### src/rtl/stim_check.sv
// Stimulus generator and response checker: sweeps a 4-bit pattern into four
// variants of the same logic function and scores each response against a model.
module stim_check #(
  parameter int ERR_W = 5
) (
  input  logic             clk,
  input  logic             rst,
  input  logic             start,
  output logic             a0,
  output logic             a1,
  output logic             a2,
  output logic             a3,
  input  logic             z1,
  input  logic             z2,
  input  logic             z3,
  input  logic             z4,
  output logic             busy,
  output logic             done,
  output logic             pass,
  output logic [ERR_W-1:0] err_count,
  output logic [3:0]       fail_mask
);

  typedef enum logic [1:0] {IDLE, RUN, DRAIN, DONE} state_t;

  state_t           r_state;
  logic [3:0]       r_a;
  logic [3:0]       r_h1;
  logic [3:0]       r_h2;
  logic             r_v1;
  logic             r_v2;
  logic             r_drain;
  logic             r_busy;
  logic             r_done;
  logic [ERR_W-1:0] r_err;
  logic [3:0]       r_mask;

  logic             w_active;
  logic [3:0]       w_mis;
  logic [2:0]       w_nmis;
  logic [ERR_W-1:0] w_err_next;

  function automatic logic f_fn(input logic [3:0] p);
    return (p[0] | ~p[1]) & (p[2] | p[3]);
  endfunction

  function automatic logic g_fn(input logic [3:0] p);
    return f_fn(p) ^ p[0];
  endfunction

  function automatic logic [ERR_W-1:0] sat_add(input logic [ERR_W-1:0] acc,
                                               input logic [2:0]       inc);
    logic [ERR_W+2:0] s;
    logic [ERR_W+2:0] lim;
    s   = (ERR_W+3)'(acc) + (ERR_W+3)'(inc);
    lim = (ERR_W+3)'({ERR_W{1'b1}});
    return (s > lim) ? {ERR_W{1'b1}} : s[ERR_W-1:0];
  endfunction

  // Case-inequality so an X/Z response is scored as a mismatch
  always_comb begin
    w_active = (r_state == RUN) || (r_state == DRAIN);
    w_mis    = 4'b0000;
    w_mis[0] = (r_state == RUN) && (z1 !== g_fn(r_a));
    w_mis[1] = (r_state == RUN) && (z2 !== g_fn(r_a));
    w_mis[2] = w_active && r_v1 && (z3 !== g_fn(r_h1));
    w_mis[3] = w_active && r_v2 && (z4 !== (f_fn(r_h2) ^ r_h1[0]));
    w_nmis   = {2'b00, w_mis[0]} + {2'b00, w_mis[1]}
             + {2'b00, w_mis[2]} + {2'b00, w_mis[3]};
    w_err_next = sat_add(r_err, w_nmis);
  end

  always_ff @(posedge clk or posedge rst) begin
    if (rst) begin
      r_state <= IDLE;
      r_a     <= 4'h0;
      r_h1    <= 4'h0;
      r_h2    <= 4'h0;
      r_v1    <= 1'b0;
      r_v2    <= 1'b0;
      r_drain <= 1'b0;
      r_busy  <= 1'b0;
      r_done  <= 1'b0;
      r_err   <= '0;
      r_mask  <= 4'b0000;
    end else begin
      case (r_state)
        IDLE, DONE: begin
          if (start) begin
            r_state <= RUN;
            r_a     <= 4'h0;
            r_v1    <= 1'b0;
            r_v2    <= 1'b0;
            r_drain <= 1'b0;
            r_busy  <= 1'b1;
            r_done  <= 1'b0;
            r_err   <= '0;
            r_mask  <= 4'b0000;
          end
        end
        RUN, DRAIN: begin
          r_err  <= w_err_next;
          r_mask <= r_mask | w_mis;
          r_h1   <= r_a;
          r_h2   <= r_h1;
          r_v1   <= 1'b1;
          r_v2   <= r_v1;
          if (r_state == RUN) begin
            if (r_a == 4'hF) begin
              r_state <= DRAIN;
              r_drain <= 1'b0;
            end else begin
              r_a <= r_a + 4'd1;
            end
          end else if (r_drain) begin
            r_state <= DONE;
            r_busy  <= 1'b0;
            r_done  <= 1'b1;
          end else begin
            r_drain <= 1'b1;
          end
        end
        default: r_state <= IDLE;
      endcase
    end
  end

  assign {a3, a2, a1, a0} = r_a;
  assign busy      = r_busy;
  assign done      = r_done;
  assign err_count = r_err;
  assign fail_mask = r_mask;
  assign pass      = r_done && (r_err == '0);

endmodule

### config.mk
export PLATFORM = ihp-sg13g2
export DESIGN_NAME = stim_check
export DESIGN_NICKNAME = d
export VERILOG_FILES = /design/src/rtl/stim_check.sv
export SDC_FILE = /design/constraint.sdc
export NUM_CORES = 1
export LEC_CHECK = 0
export BUFFER_PORTS_ARGS = -buffer_cell sg13g2_buf_2
export CAP_MARGIN = 20
export CORE_ASPECT_RATIO = 1.5
export CORE_MARGIN = 22
export CORE_UTILIZATION = 27
export CTS_CLUSTER_SIZE = 5
export DETAILED_ROUTE_END_ITERATION = 7
export GPL_TIMING_DRIVEN = 0
export HOLD_SLACK_MARGIN = 0.1
export PLACE_DENSITY_LB_ADDON = 0.2
export SLEW_MARGIN = 40
export SYNTH_ARGS = -nofsm -noshare
export SYNTH_HDL_FRONTEND = slang
export SYNTH_SLANG_ARGS = --single-unit
export TNS_END_PERCENT = 100
### constraint.sdc
create_clock -name clk -period 2 [get_ports clk]
set_clock_uncertainty 0.15 [all_clocks]
set_input_delay 0.2 -clock clk [delete_from_list [all_inputs] [get_ports clk]]
set_output_delay 0.2 -clock clk [all_outputs]
set_load 0.02 [all_outputs]
==> impl_metrics.csv, run 1 <==
group,metric,value,unit
timing,fanout_violations,0,
power,seqPwrFrac,44.6,%
drt,via_per_inst,6.18,
power,report.power.total,2.87,mW
floorplan,die_h,168,µm
place,io_buffers,22,
floorplan,fp-row-count,32,
power,leakage,436,nW
setup_path,startpoint_type,"flop",
timing,setup_viol,0,
timing,finalCritPeriodShare,96.2,%
grt,grt_pass1_vias,1304,
place,pre_cts_ws,-0.209,ns
power,ir_drop,4.54,mV
drt,post-route-drc-count,0,
timing,whs,0.138,ns
grt,grt_pass1_wl,8.68,mm
timing,hold_viol_final,0,
timing,tightestPinTransition,0.372,ns
grt,grt_max_degree,9,
logic_synthesis,avgSynthCellArea,17.0,µm²
setup_path,crit_arrival,1.86,ns
grt,antenna_found_initial,0,
floorplan,die_w,127,µm
clocking,root_buffer,"buf_4",
cells_and_area,nets,211,
logic_synthesis,syn-num-nets,171,
clocking,clockBufferDepth,2,
setup_path,critPathBufInv,2,
drt,first_iter_violations,62,
logic_synthesis,synth.distinct_cells,33,
drt,antenna_left,0,
timing,fin_ws,0.0750,ns
power,p_sw_share,33.7,%
timing,timing.slew.headroom,85.2,%
place,place.gp.congestion,0.486,
clocking,clk_pin_slew_worst_paths,0.05,ns
place,place_area,0.00305,mm²
place,dp_hpwl,4.25,mm
logic_synthesis,seq_area_frac_synth,49.2,%
cells_and_area,area.growth.synth_to_final,14.1,%
floorplan,taps,0,
logic_synthesis,yosys_most_used_dff,"dfrbpq_1",
logic_synthesis,synth_seq_cells,28,
power,powerDensity,901,mW/mm²
grt,grt_util_all_layers,3.75,%
setup_path,path_max_fanout,8,
drt,drt_wl_total,5.48,mm
setup_path,end_kind,"flop",
cells_and_area,drive_gt1_share,21.8,%
cells_and_area,utilization,31.8,%
floorplan,core_area,0.00999,mm²
outcome,status,"finished, final reports clean",
setup_path,crit_slowest_cell,"nor4_2",
setup_path,crit_family,"simple AND/OR/NAND/NOR gates",
timing,slew_violations,0,
setup_path,path_class,"reg2reg",
min_path,hold_path_class,"reg2reg",
place,place_inst,195,
timing,final.min_clock_period,1.92,ns
cells_and_area,antennaDiodeCount,0,
cells_and_area,stdcell_area,0.00318,mm²
power,p_sw,967,µW
drt,wl_per_cell,27.1,µm
floorplan,dieArea,0.0214,mm²
setup_path,r2r_start,"r_state[1]",
floorplan,num_io_pins,23,
clocking,insertion_delay,0.20,ns
power,p_clk_share,7.6,%
clocking,cts_tree,"built",
drt,num_vias,1248,
flow_run,cap_violations,0,
clocking,cts.sinks,28,
setup_path,crit_chain,"xnor2_1, buf_8, buf_4, nor4_2, nand4_1, a22oi_1, a21o_2, and3_2, mux2_1",
clocking,cts_max_level,2,
timing,fmax,519,MHz
min_path,worstHoldStart,"r_h2[0]",
logic_synthesis,synthCells,164,
timing,setup_tns,0,ns
power,cellInternalPower,1.90,mW
setup_path,crit_path_max_incr_delay,0.35,ns
clocking,cts_buffers,5,
timing,rsz0062_at_grt,"no",
grt,grt-ovfl-total,0,
floorplan,initial_core_util,27.9,%
logic_synthesis,syn_area,0.00279,mm²
setup_path,worstPathRequired,1.94,ns
logic_synthesis,ys_warn_count,1,
setup_path,critPathLaunch,"r_state[1]",
power,pwr-share-comb,47.8,%
drt,first_pass_iters,4,
cells_and_area,fin_cells,202,
registers in the layout, summed over array words and instances, names as in the netlist:
register and flops:
r_v2 1, err_count 5, r_h1 4, busy 1
r_h2 4, r_a 4, r_v1 1, r_drain 1
fail_mask 4, r_state 2, done 1
worst min-delay path, delay by kind of cell (launching register included):
kind | cells | cell delay (ns)
flops | 1 | 0.18
simple gates | 1 | 0.03
compound gates | 1 | 0.04
layout make-up:
class | instances | area [µm²]
inverter | 13 | 70.8
clock buffer | 5 | 72.6
sequential | 28 | 1380
fill | 677 | 6810
buffer | 6 | 70.8
timing repair buffer | 33 | 307
multi-input combinational | 117 | 1280
layout by cell type, fill, tap and decap left out, drive strengths merged, types with 3 or more instances in the layout:
master / n
nor2: 10
and3: 6
nand2: 12
nand2b: 3
xnor2: 6
o21ai: 15
nor3: 4
and2: 6
or2: 3
dfrbpq: 28
nand3: 6
a21o: 6
buf: 43
nor2b: 3
mux2: 12
a21oi: 10
inv: 13
nand4: 3
path summary, 6_finish.rpt:
| check | end | slack [ns] | cells after the start |
|---|---|---|---|
| setup reg to reg | err_count[3] | 0.08 | 9 |
| hold / removal | r_h2[0] | 0.14 | 2 |
| setup / recovery | err_count[3] | 0.08 | 9 |
| min in group asynchronous | fail_mask[1] | 0.30 | 3 |
| hold reg to reg | r_h2[0] | 0.14 | 2 |
| max in group asynchronous | r_h2[1] | 1.02 | 4 |
repair_timing:
action,CTS,global route
endpoints found under the hold margin,2,0
hold buffers,1,0
pin swaps,1,2
resized for setup,6,5
setup buffers,0,1
gates cloned,0,0
setup endpoints to repair,5,4
cells by family after synthesis:
kind of cell	synth area share, %
AOI/OAI and AO/OA	12.2
xor gates and xnor gates	3.64
buffers and inverters	5.07
DFF	49.2
muxes	7.81
and+or+nand+nor	22.1
synth_stat cells, types with 2 or more instances:
| library cell | count | area (µm²) |
|---|---|---|
| and2_1 | 6 | 54.4 |
| nor2_1 | 10 | 72.6 |
| or3_1 | 2 | 25.4 |
| buf_2 | 2 | 18.1 |
| nand3b_1 | 2 | 25.4 |
| nand3_1 | 6 | 54.4 |
| nand2b_1 | 3 | 27.2 |
| dfrbpq_1 | 28 | 1370 |
| a21o_1 | 5 | 63.5 |
| xnor2_1 | 6 | 87.1 |
| mux2_1 | 12 | 218 |
| o21ai_1 | 15 | 136 |
| a21oi_1 | 10 | 90.7 |
| a22oi_1 | 2 | 21.7 |
| nor3_1 | 3 | 27.2 |
| nor2b_1 | 3 | 27.2 |
| nand2_1 | 12 | 87.1 |
| nand4_1 | 3 | 32.7 |
| and3_1 | 5 | 63.5 |
| or2_1 | 3 | 27.2 |
| buf_1 | 2 | 14.5 |
| inv_1 | 13 | 70.8 |
power groups by stage:
stage,Clock [mW],Combinational [mW],Sequential (mW)
floorplan,0,0.923,1.32
global placement,0,1.29,1.29
detailed placement,0,1.33,1.29
CTS,0.221,1.35,1.28
global route,0.240,1.50,1.31
finish,0.218,1.37,1.28
routing by layer:
metal	vias up	wire, µm	track usage (%)
Metal5	-	0	0
Metal2	576	3360	10.6
Metal4	0	75	0
Metal3	8	2040	5.07
Metal1	664	-	-
(Power assumes the default switching activity.)
==> inputs of run 2 (changes only) <==
--- a/config.mk
+++ b/config.mk
@@ -7,9 +7,8 @@
 export LEC_CHECK = 0
 export BUFFER_PORTS_ARGS = -buffer_cell sg13g2_buf_2
 export CAP_MARGIN = 20
-export CORE_ASPECT_RATIO = 1.5
 export CORE_MARGIN = 22
-export CORE_UTILIZATION = 27
+export CORE_UTILIZATION = 50
 export CTS_CLUSTER_SIZE = 5
 export DETAILED_ROUTE_END_ITERATION = 7
 export GPL_TIMING_DRIVEN = 0
==> run 2 against run 1 <==
  * Via count rose by 6.6%
  * Total power shrank 0.86%
  * Non-clock buffer count grew 2
  * Clock power down 6%
  * Largest cell class unchanged
  * Largest power group unchanged
  * Highest routed layer unchanged
==> impl_metrics.csv, run 2 (synthesis results as in run 1) <==
group,metric,value,unit
setup_path,worstPathRequired,1.93,ns
cells_and_area,drive_gt1_share,21.1,%
setup_path,crit_slowest_cell,"dfrbpq_2",
cells_and_area,mostFrequentLayoutCells,"buf_2, dfrbpq_1, o21ai_1, inv_1, mux2_1",
drt,via_per_inst,6.52,
clocking,insertion_delay,0.19,ns
setup_path,end_kind,"flop",
timing,rsz0062_at_grt,"no",
floorplan,taps,0,
cells_and_area,utilization,59.8,%
timing,hold_viol_final,0,
outcome,status,"finished, final reports clean",
cells_and_area,stdcell_area,0.00319,mm²
timing,timing.slew.headroom,87.6,%
clocking,clk_pin_slew_worst_paths,0.05,ns
timing,fin_ws,0.0917,ns
grt,busiest_layer,"Metal2",
timing,tightestPinTransition,0.312,ns
place,dp_hpwl,3.96,mm
floorplan,num_io_pins,23,
cells_and_area,area.growth.synth_to_final,14.5,%
cells_and_area,antennaDiodeCount,0,
power,report.power.total,2.84,mW
place,io_buffers,22,
grt,grt_pass1_wl,8.20,mm
clocking,cts.sinks,28,
drt,first_pass_iters,4,
place,place_area,0.00306,mm²
timing,fanout_violations,0,
min_path,holdPathStages,2,
clocking,root_buffer,"buf_4",
setup_path,path_class,"reg2reg",
min_path,hold_path_class,"reg2reg",
power,leakage,152,nW
grt,grt_pass1_vias,1297,
clocking,cts_max_level,2,
timing,finalCritPeriodShare,95.4,%
power,ir_drop,7.97,mV
clocking,cts_tree,"built",
setup_path,crit_chain,"xnor2_1, buf_8, buf_4, nor3_2, mux2_1, buf_4, buf_4, nand4_1, a22oi_1, a21o_2, and3_2, mux2_1",
flow_run,cap_violations,0,
drt,post-route-drc-count,0,
setup_path,startpoint_type,"flop",
setup_path,path_max_fanout,8,
drt,first_iter_violations,95,
grt,grt-ovfl-total,0,
grt,metal4_usage,0,%
grt,grt_max_degree,9,
power,powerDensity,890,mW/mm²
drt,wl_per_cell,25.0,µm
timing,setup_tns,0,ns
grt,grt_use_metal3,7.85,%
timing,setup_viol,0,
grt,antenna_found_initial,0,
floorplan,die_h,119,µm
clocking,clockBufferDepth,2,
grt,grt_util_all_layers,5.32,%
place,place.gp.congestion,0.482,
setup_path,crit_arrival,1.84,ns
timing,whs,0.140,ns
cells_and_area,fin_cells,204,
setup_path,crit_path_max_incr_delay,0.22,ns
setup_path,critPathMostFrequentCell,"buf_4",
floorplan,core_area,0.00534,mm²
drt,num_vias,1330,
timing,fmax,524,MHz
cells_and_area,nets,213,
floorplan,dieArea,0.0141,mm²
drt,antenna_left,0,
floorplan,fp-row-count,19,
clocking,cts_buffers,5,
place,pre_cts_ws,-0.139,ns
setup_path,r2r_cells,12,
timing,slew_violations,0,
cells_and_area,largest_reg_flops,5,
floorplan,die_w,119,µm
drt,drt_wl_total,5.09,mm
grt,grt_util_metal2,14.3,%
floorplan,initial_core_util,52.2,%
place,place_inst,196,
timing,final.min_clock_period,1.91,ns
==> run 2: repair_timing <==
item | 4_1_cts | 5_1_grt
setup buffers | 0 | 2
pin swaps | 0 | 2
resized for setup | 4 | 6
hold endpoints to repair | 2 | 0
hold buffers | 1 | 0
setup endpoints to repair | 5 | 5
==> run 2: final timing paths <==
kind                           endpoint  slack, ns  startpoint
setup / recovery           err_count[3]       0.09  r_state[1]
hold / removal                  r_h2[0]       0.14     r_h2[0]
hold reg to reg                 r_h2[0]       0.14     r_h2[0]
setup reg to reg           err_count[3]       0.09  r_state[1]
min in group asynchronous  err_count[4]       0.17         rst
max in group asynchronous          busy       0.96         rst
==> run 2: cell type report <==
class,instances,area [µm²]
multi-input cells,117,1280
plain buffers,6,70.8
clock buffers,5,72.6
repair buffers,35,321
fillers,283,2150
inverters,13,70.8
flip-flops and latches,28,1380
==> run 2: per-layer routing <==
layer	vias up	routed length, µm	share of wire [%]
Metal5	-	0	0
Metal2	606	2770	54
Metal4	0	220	4.3
Metal3	46	2100	41
Metal1	678	-	-
==> run 2: worst max-delay path: cells and delay by family (launching register included) <==
kind / cells / cell delay (ns)
compound gates: 2 / 0.25
xor+xnor: 1 / 0.14
buf+inv: 4 / 0.41
flops: 1 / 0.22
mux: 2 / 0.28
simple gates: 3 / 0.35
==> run 2: power by group <==
group	total [mW]	switching, mW	internal, mW
clock network	0.205	0.113	0.0925
logic	1.36	0.672	0.687
registers	1.28	0.155	1.12
total	2.84	0.940	1.90
==> inputs of run 3 (changes only) <==
--- a/config.mk
+++ b/config.mk
@@ -13,7 +13,9 @@
 export DETAILED_ROUTE_END_ITERATION = 7
 export GPL_TIMING_DRIVEN = 0
 export HOLD_SLACK_MARGIN = 0.1
+export MAX_ROUTING_LAYER = Metal4
 export PLACE_DENSITY_LB_ADDON = 0.2
+export RECOVER_POWER = 25
 export SLEW_MARGIN = 40
 export SYNTH_ARGS = -nofsm -noshare
 export SYNTH_HDL_FRONTEND = slang
==> run 3 against run 2 <==
  * Hold slack improved by 0.0018 ns
  * Fmax increased by 0.48%
  * Via count up 1.1%
  * Register-to-register slack hardly changed
  * Non-clock buffer count unchanged
  * Combinational power hardly changed
  * Global-route usage grew 2.1 points
  * Critical path depth unchanged
  * Core utilization unchanged
  * Final cell count unchanged
  * Setup slack improved by 0.0091 ns
  * Routed wire length grew 0.20%
  * Highest routed layer unchanged
==> impl_metrics.csv, run 3 (synthesis results as in run 1) <==
group,metric,value,unit
outcome,status,"finished, final reports clean",
floorplan,initial_core_util,52.2,%
timing,tightestPinTransition,0.311,ns
timing,slew_violations,0,
floorplan,core_area,0.00534,mm²
power,ir_drop,8.05,mV
floorplan,taps,0,
grt,grt_max_degree,9,
setup_path,crit_arrival,1.83,ns
drt,first_pass_iters,4,
min_path,hold_path_class,"reg2reg",
drt,via_per_inst,6.59,
drt,first_iter_violations,86,
timing,finalCritPeriodShare,95.0,%
clocking,insertion_delay,0.20,ns
setup_path,r2r_start,"r_state[1]",
timing,rsz0062_at_grt,"no",
drt,wl_metal4,219,µm
grt,grt_util_all_layers,7.45,%
cells_and_area,mostFrequentLayoutCells,"buf_2, dfrbpq_1, o21ai_1, inv_1, mux2_1",
place,io_buffers,22,
cells_and_area,drive_gt1_share,21.1,%
place,place.gp.congestion,0.595,
min_path,holdPathStages,2,
setup_path,worstPathRequired,1.93,ns
cells_and_area,antennaDiodeCount,0,
timing,final.min_clock_period,1.90,ns
grt,grt_pass1_wl,8.26,mm
setup_path,end_kind,"flop",
flow_run,cap_violations,0,
grt,grt-ovfl-total,0,
drt,dr_wl_metal3,2.10,mm
clocking,clk_pin_slew_worst_paths,0.05,ns
timing,fin_ws,0.101,ns
setup_path,reg2reg_setup_slack,0.10,ns
setup_path,startpoint_type,"flop",
floorplan,die_w,119,µm
drt,drt_wl_total,5.10,mm
timing,hold_viol_final,0,
cells_and_area,area.growth.synth_to_final,14.5,%
cells_and_area,largest_reg_flops,5,
clocking,cts.sinks,28,
drt,antenna_left,0,
drt,wl_per_cell,25.0,µm
power,leakage,152,nW
cells_and_area,nets,213,
clocking,clockBufferDepth,2,
min_path,whs_endpoint,"r_h2[0]",
grt,antenna_found_initial,0,
timing,timing.slew.headroom,87.6,%
cells_and_area,fin_cells,204,
floorplan,num_io_pins,23,
drt,wl_metal2,2.78,mm
place,pre_cts_ws,-0.139,ns
clocking,cts_buffers,5,
clocking,cts_max_level,2,
timing,whs,0.142,ns
setup_path,path_class,"reg2reg",
drt,post-route-drc-count,0,
timing,fmax,527,MHz
place,dp_hpwl,3.96,mm
timing,fanout_violations,0,
clocking,cts_tree,"built",
floorplan,fp-row-count,19,
place,place_inst,196,
grt,grt_pass1_vias,1291,
drt,num_vias,1344,
setup_path,r2r_cells,12,
setup_path,path_max_fanout,8,
timing,setup_viol,0,
min_path,worstHoldStart,"r_h2[0]",
floorplan,die_h,119,µm
floorplan,dieArea,0.0141,mm²
power,report.power.total,2.85,mW
power,powerDensity,891,mW/mm²
setup_path,timing.rr.end,"err_count[3]",
cells_and_area,utilization,59.8,%
clocking,root_buffer,"buf_4",
==> run 3: area by class of cell <==
type                            instances  area, µm²
Buffer                                  6       70.8
Clock buffer                            5       72.6
Fill cell                             283       2150
Inverter                               13       70.8
Multi-Input combinational cell        117       1280
Sequential cell                        28       1380
Timing Repair Buffer                   35        321
==> run 3: power by group <==
part           switching, mW  internal (mW)
combinational          0.674          0.687
clock                  0.115         0.0926
sequential             0.153           1.12
total                  0.943           1.90
==> run 3: worst max-delay path by stage <==
stage	to	startpoint	slack, ns
3_5_place_dp	err_count[3]	r_state[1]	-0.14
4_1_cts	err_count[3]	r_state[0]	0.04
3_3_place_gp	err_count[3]	r_state[1]	0.22
5_1_grt	err_count[3]	r_state[1]	0.008
2_1_floorplan	err_count[3]	r_a[2]	0.32
6_report	err_count[3]	r_state[1]	0.10
==> run 3: per-stage QoR <==
| stage | setup TNS [ns] | cell area, µm² |
|---|---|---|
| final | 0 | 3190 |
| after CTS | 0 | 3160 |
| after global placement | 0 | 2990 |
| after global routing | 0 | 3190 |
| after detailed placement | -0.360 | 3060 |
| after floorplan | 0 | 2790 |
==> run 3: critical path: stages (launching register included) <==
cell      delay (ns)
dfrbpq_2        0.22
xnor2_1         0.14
buf_8           0.10
buf_4           0.10
nor3_2          0.07
mux2_1          0.11
buf_4           0.10
buf_4           0.11
nand4_1         0.11
a22oi_1         0.11
a21o_2          0.14
and3_2          0.16
mux2_1          0.17
==> run 3: layer usage <==
layer / vias up / GRT usage (%) / part of all wire, %
Metal2: 619 / 14.5 / 54
Metal3: 50 / 7.75 / 41
Metal1: 675 / - / -
Metal4: 0 / 0 / 4.3
Metal5: - / - / 0
==> run 3: timing repair <==
action                                 CTS  global route
pin swaps                                0             2
setup endpoints to repair                5             5
gates resized for setup                  4             6
setup buffers                            0             2
gates cloned                             0             0
endpoints found under the hold margin    2             0
hold buffers                             1             0
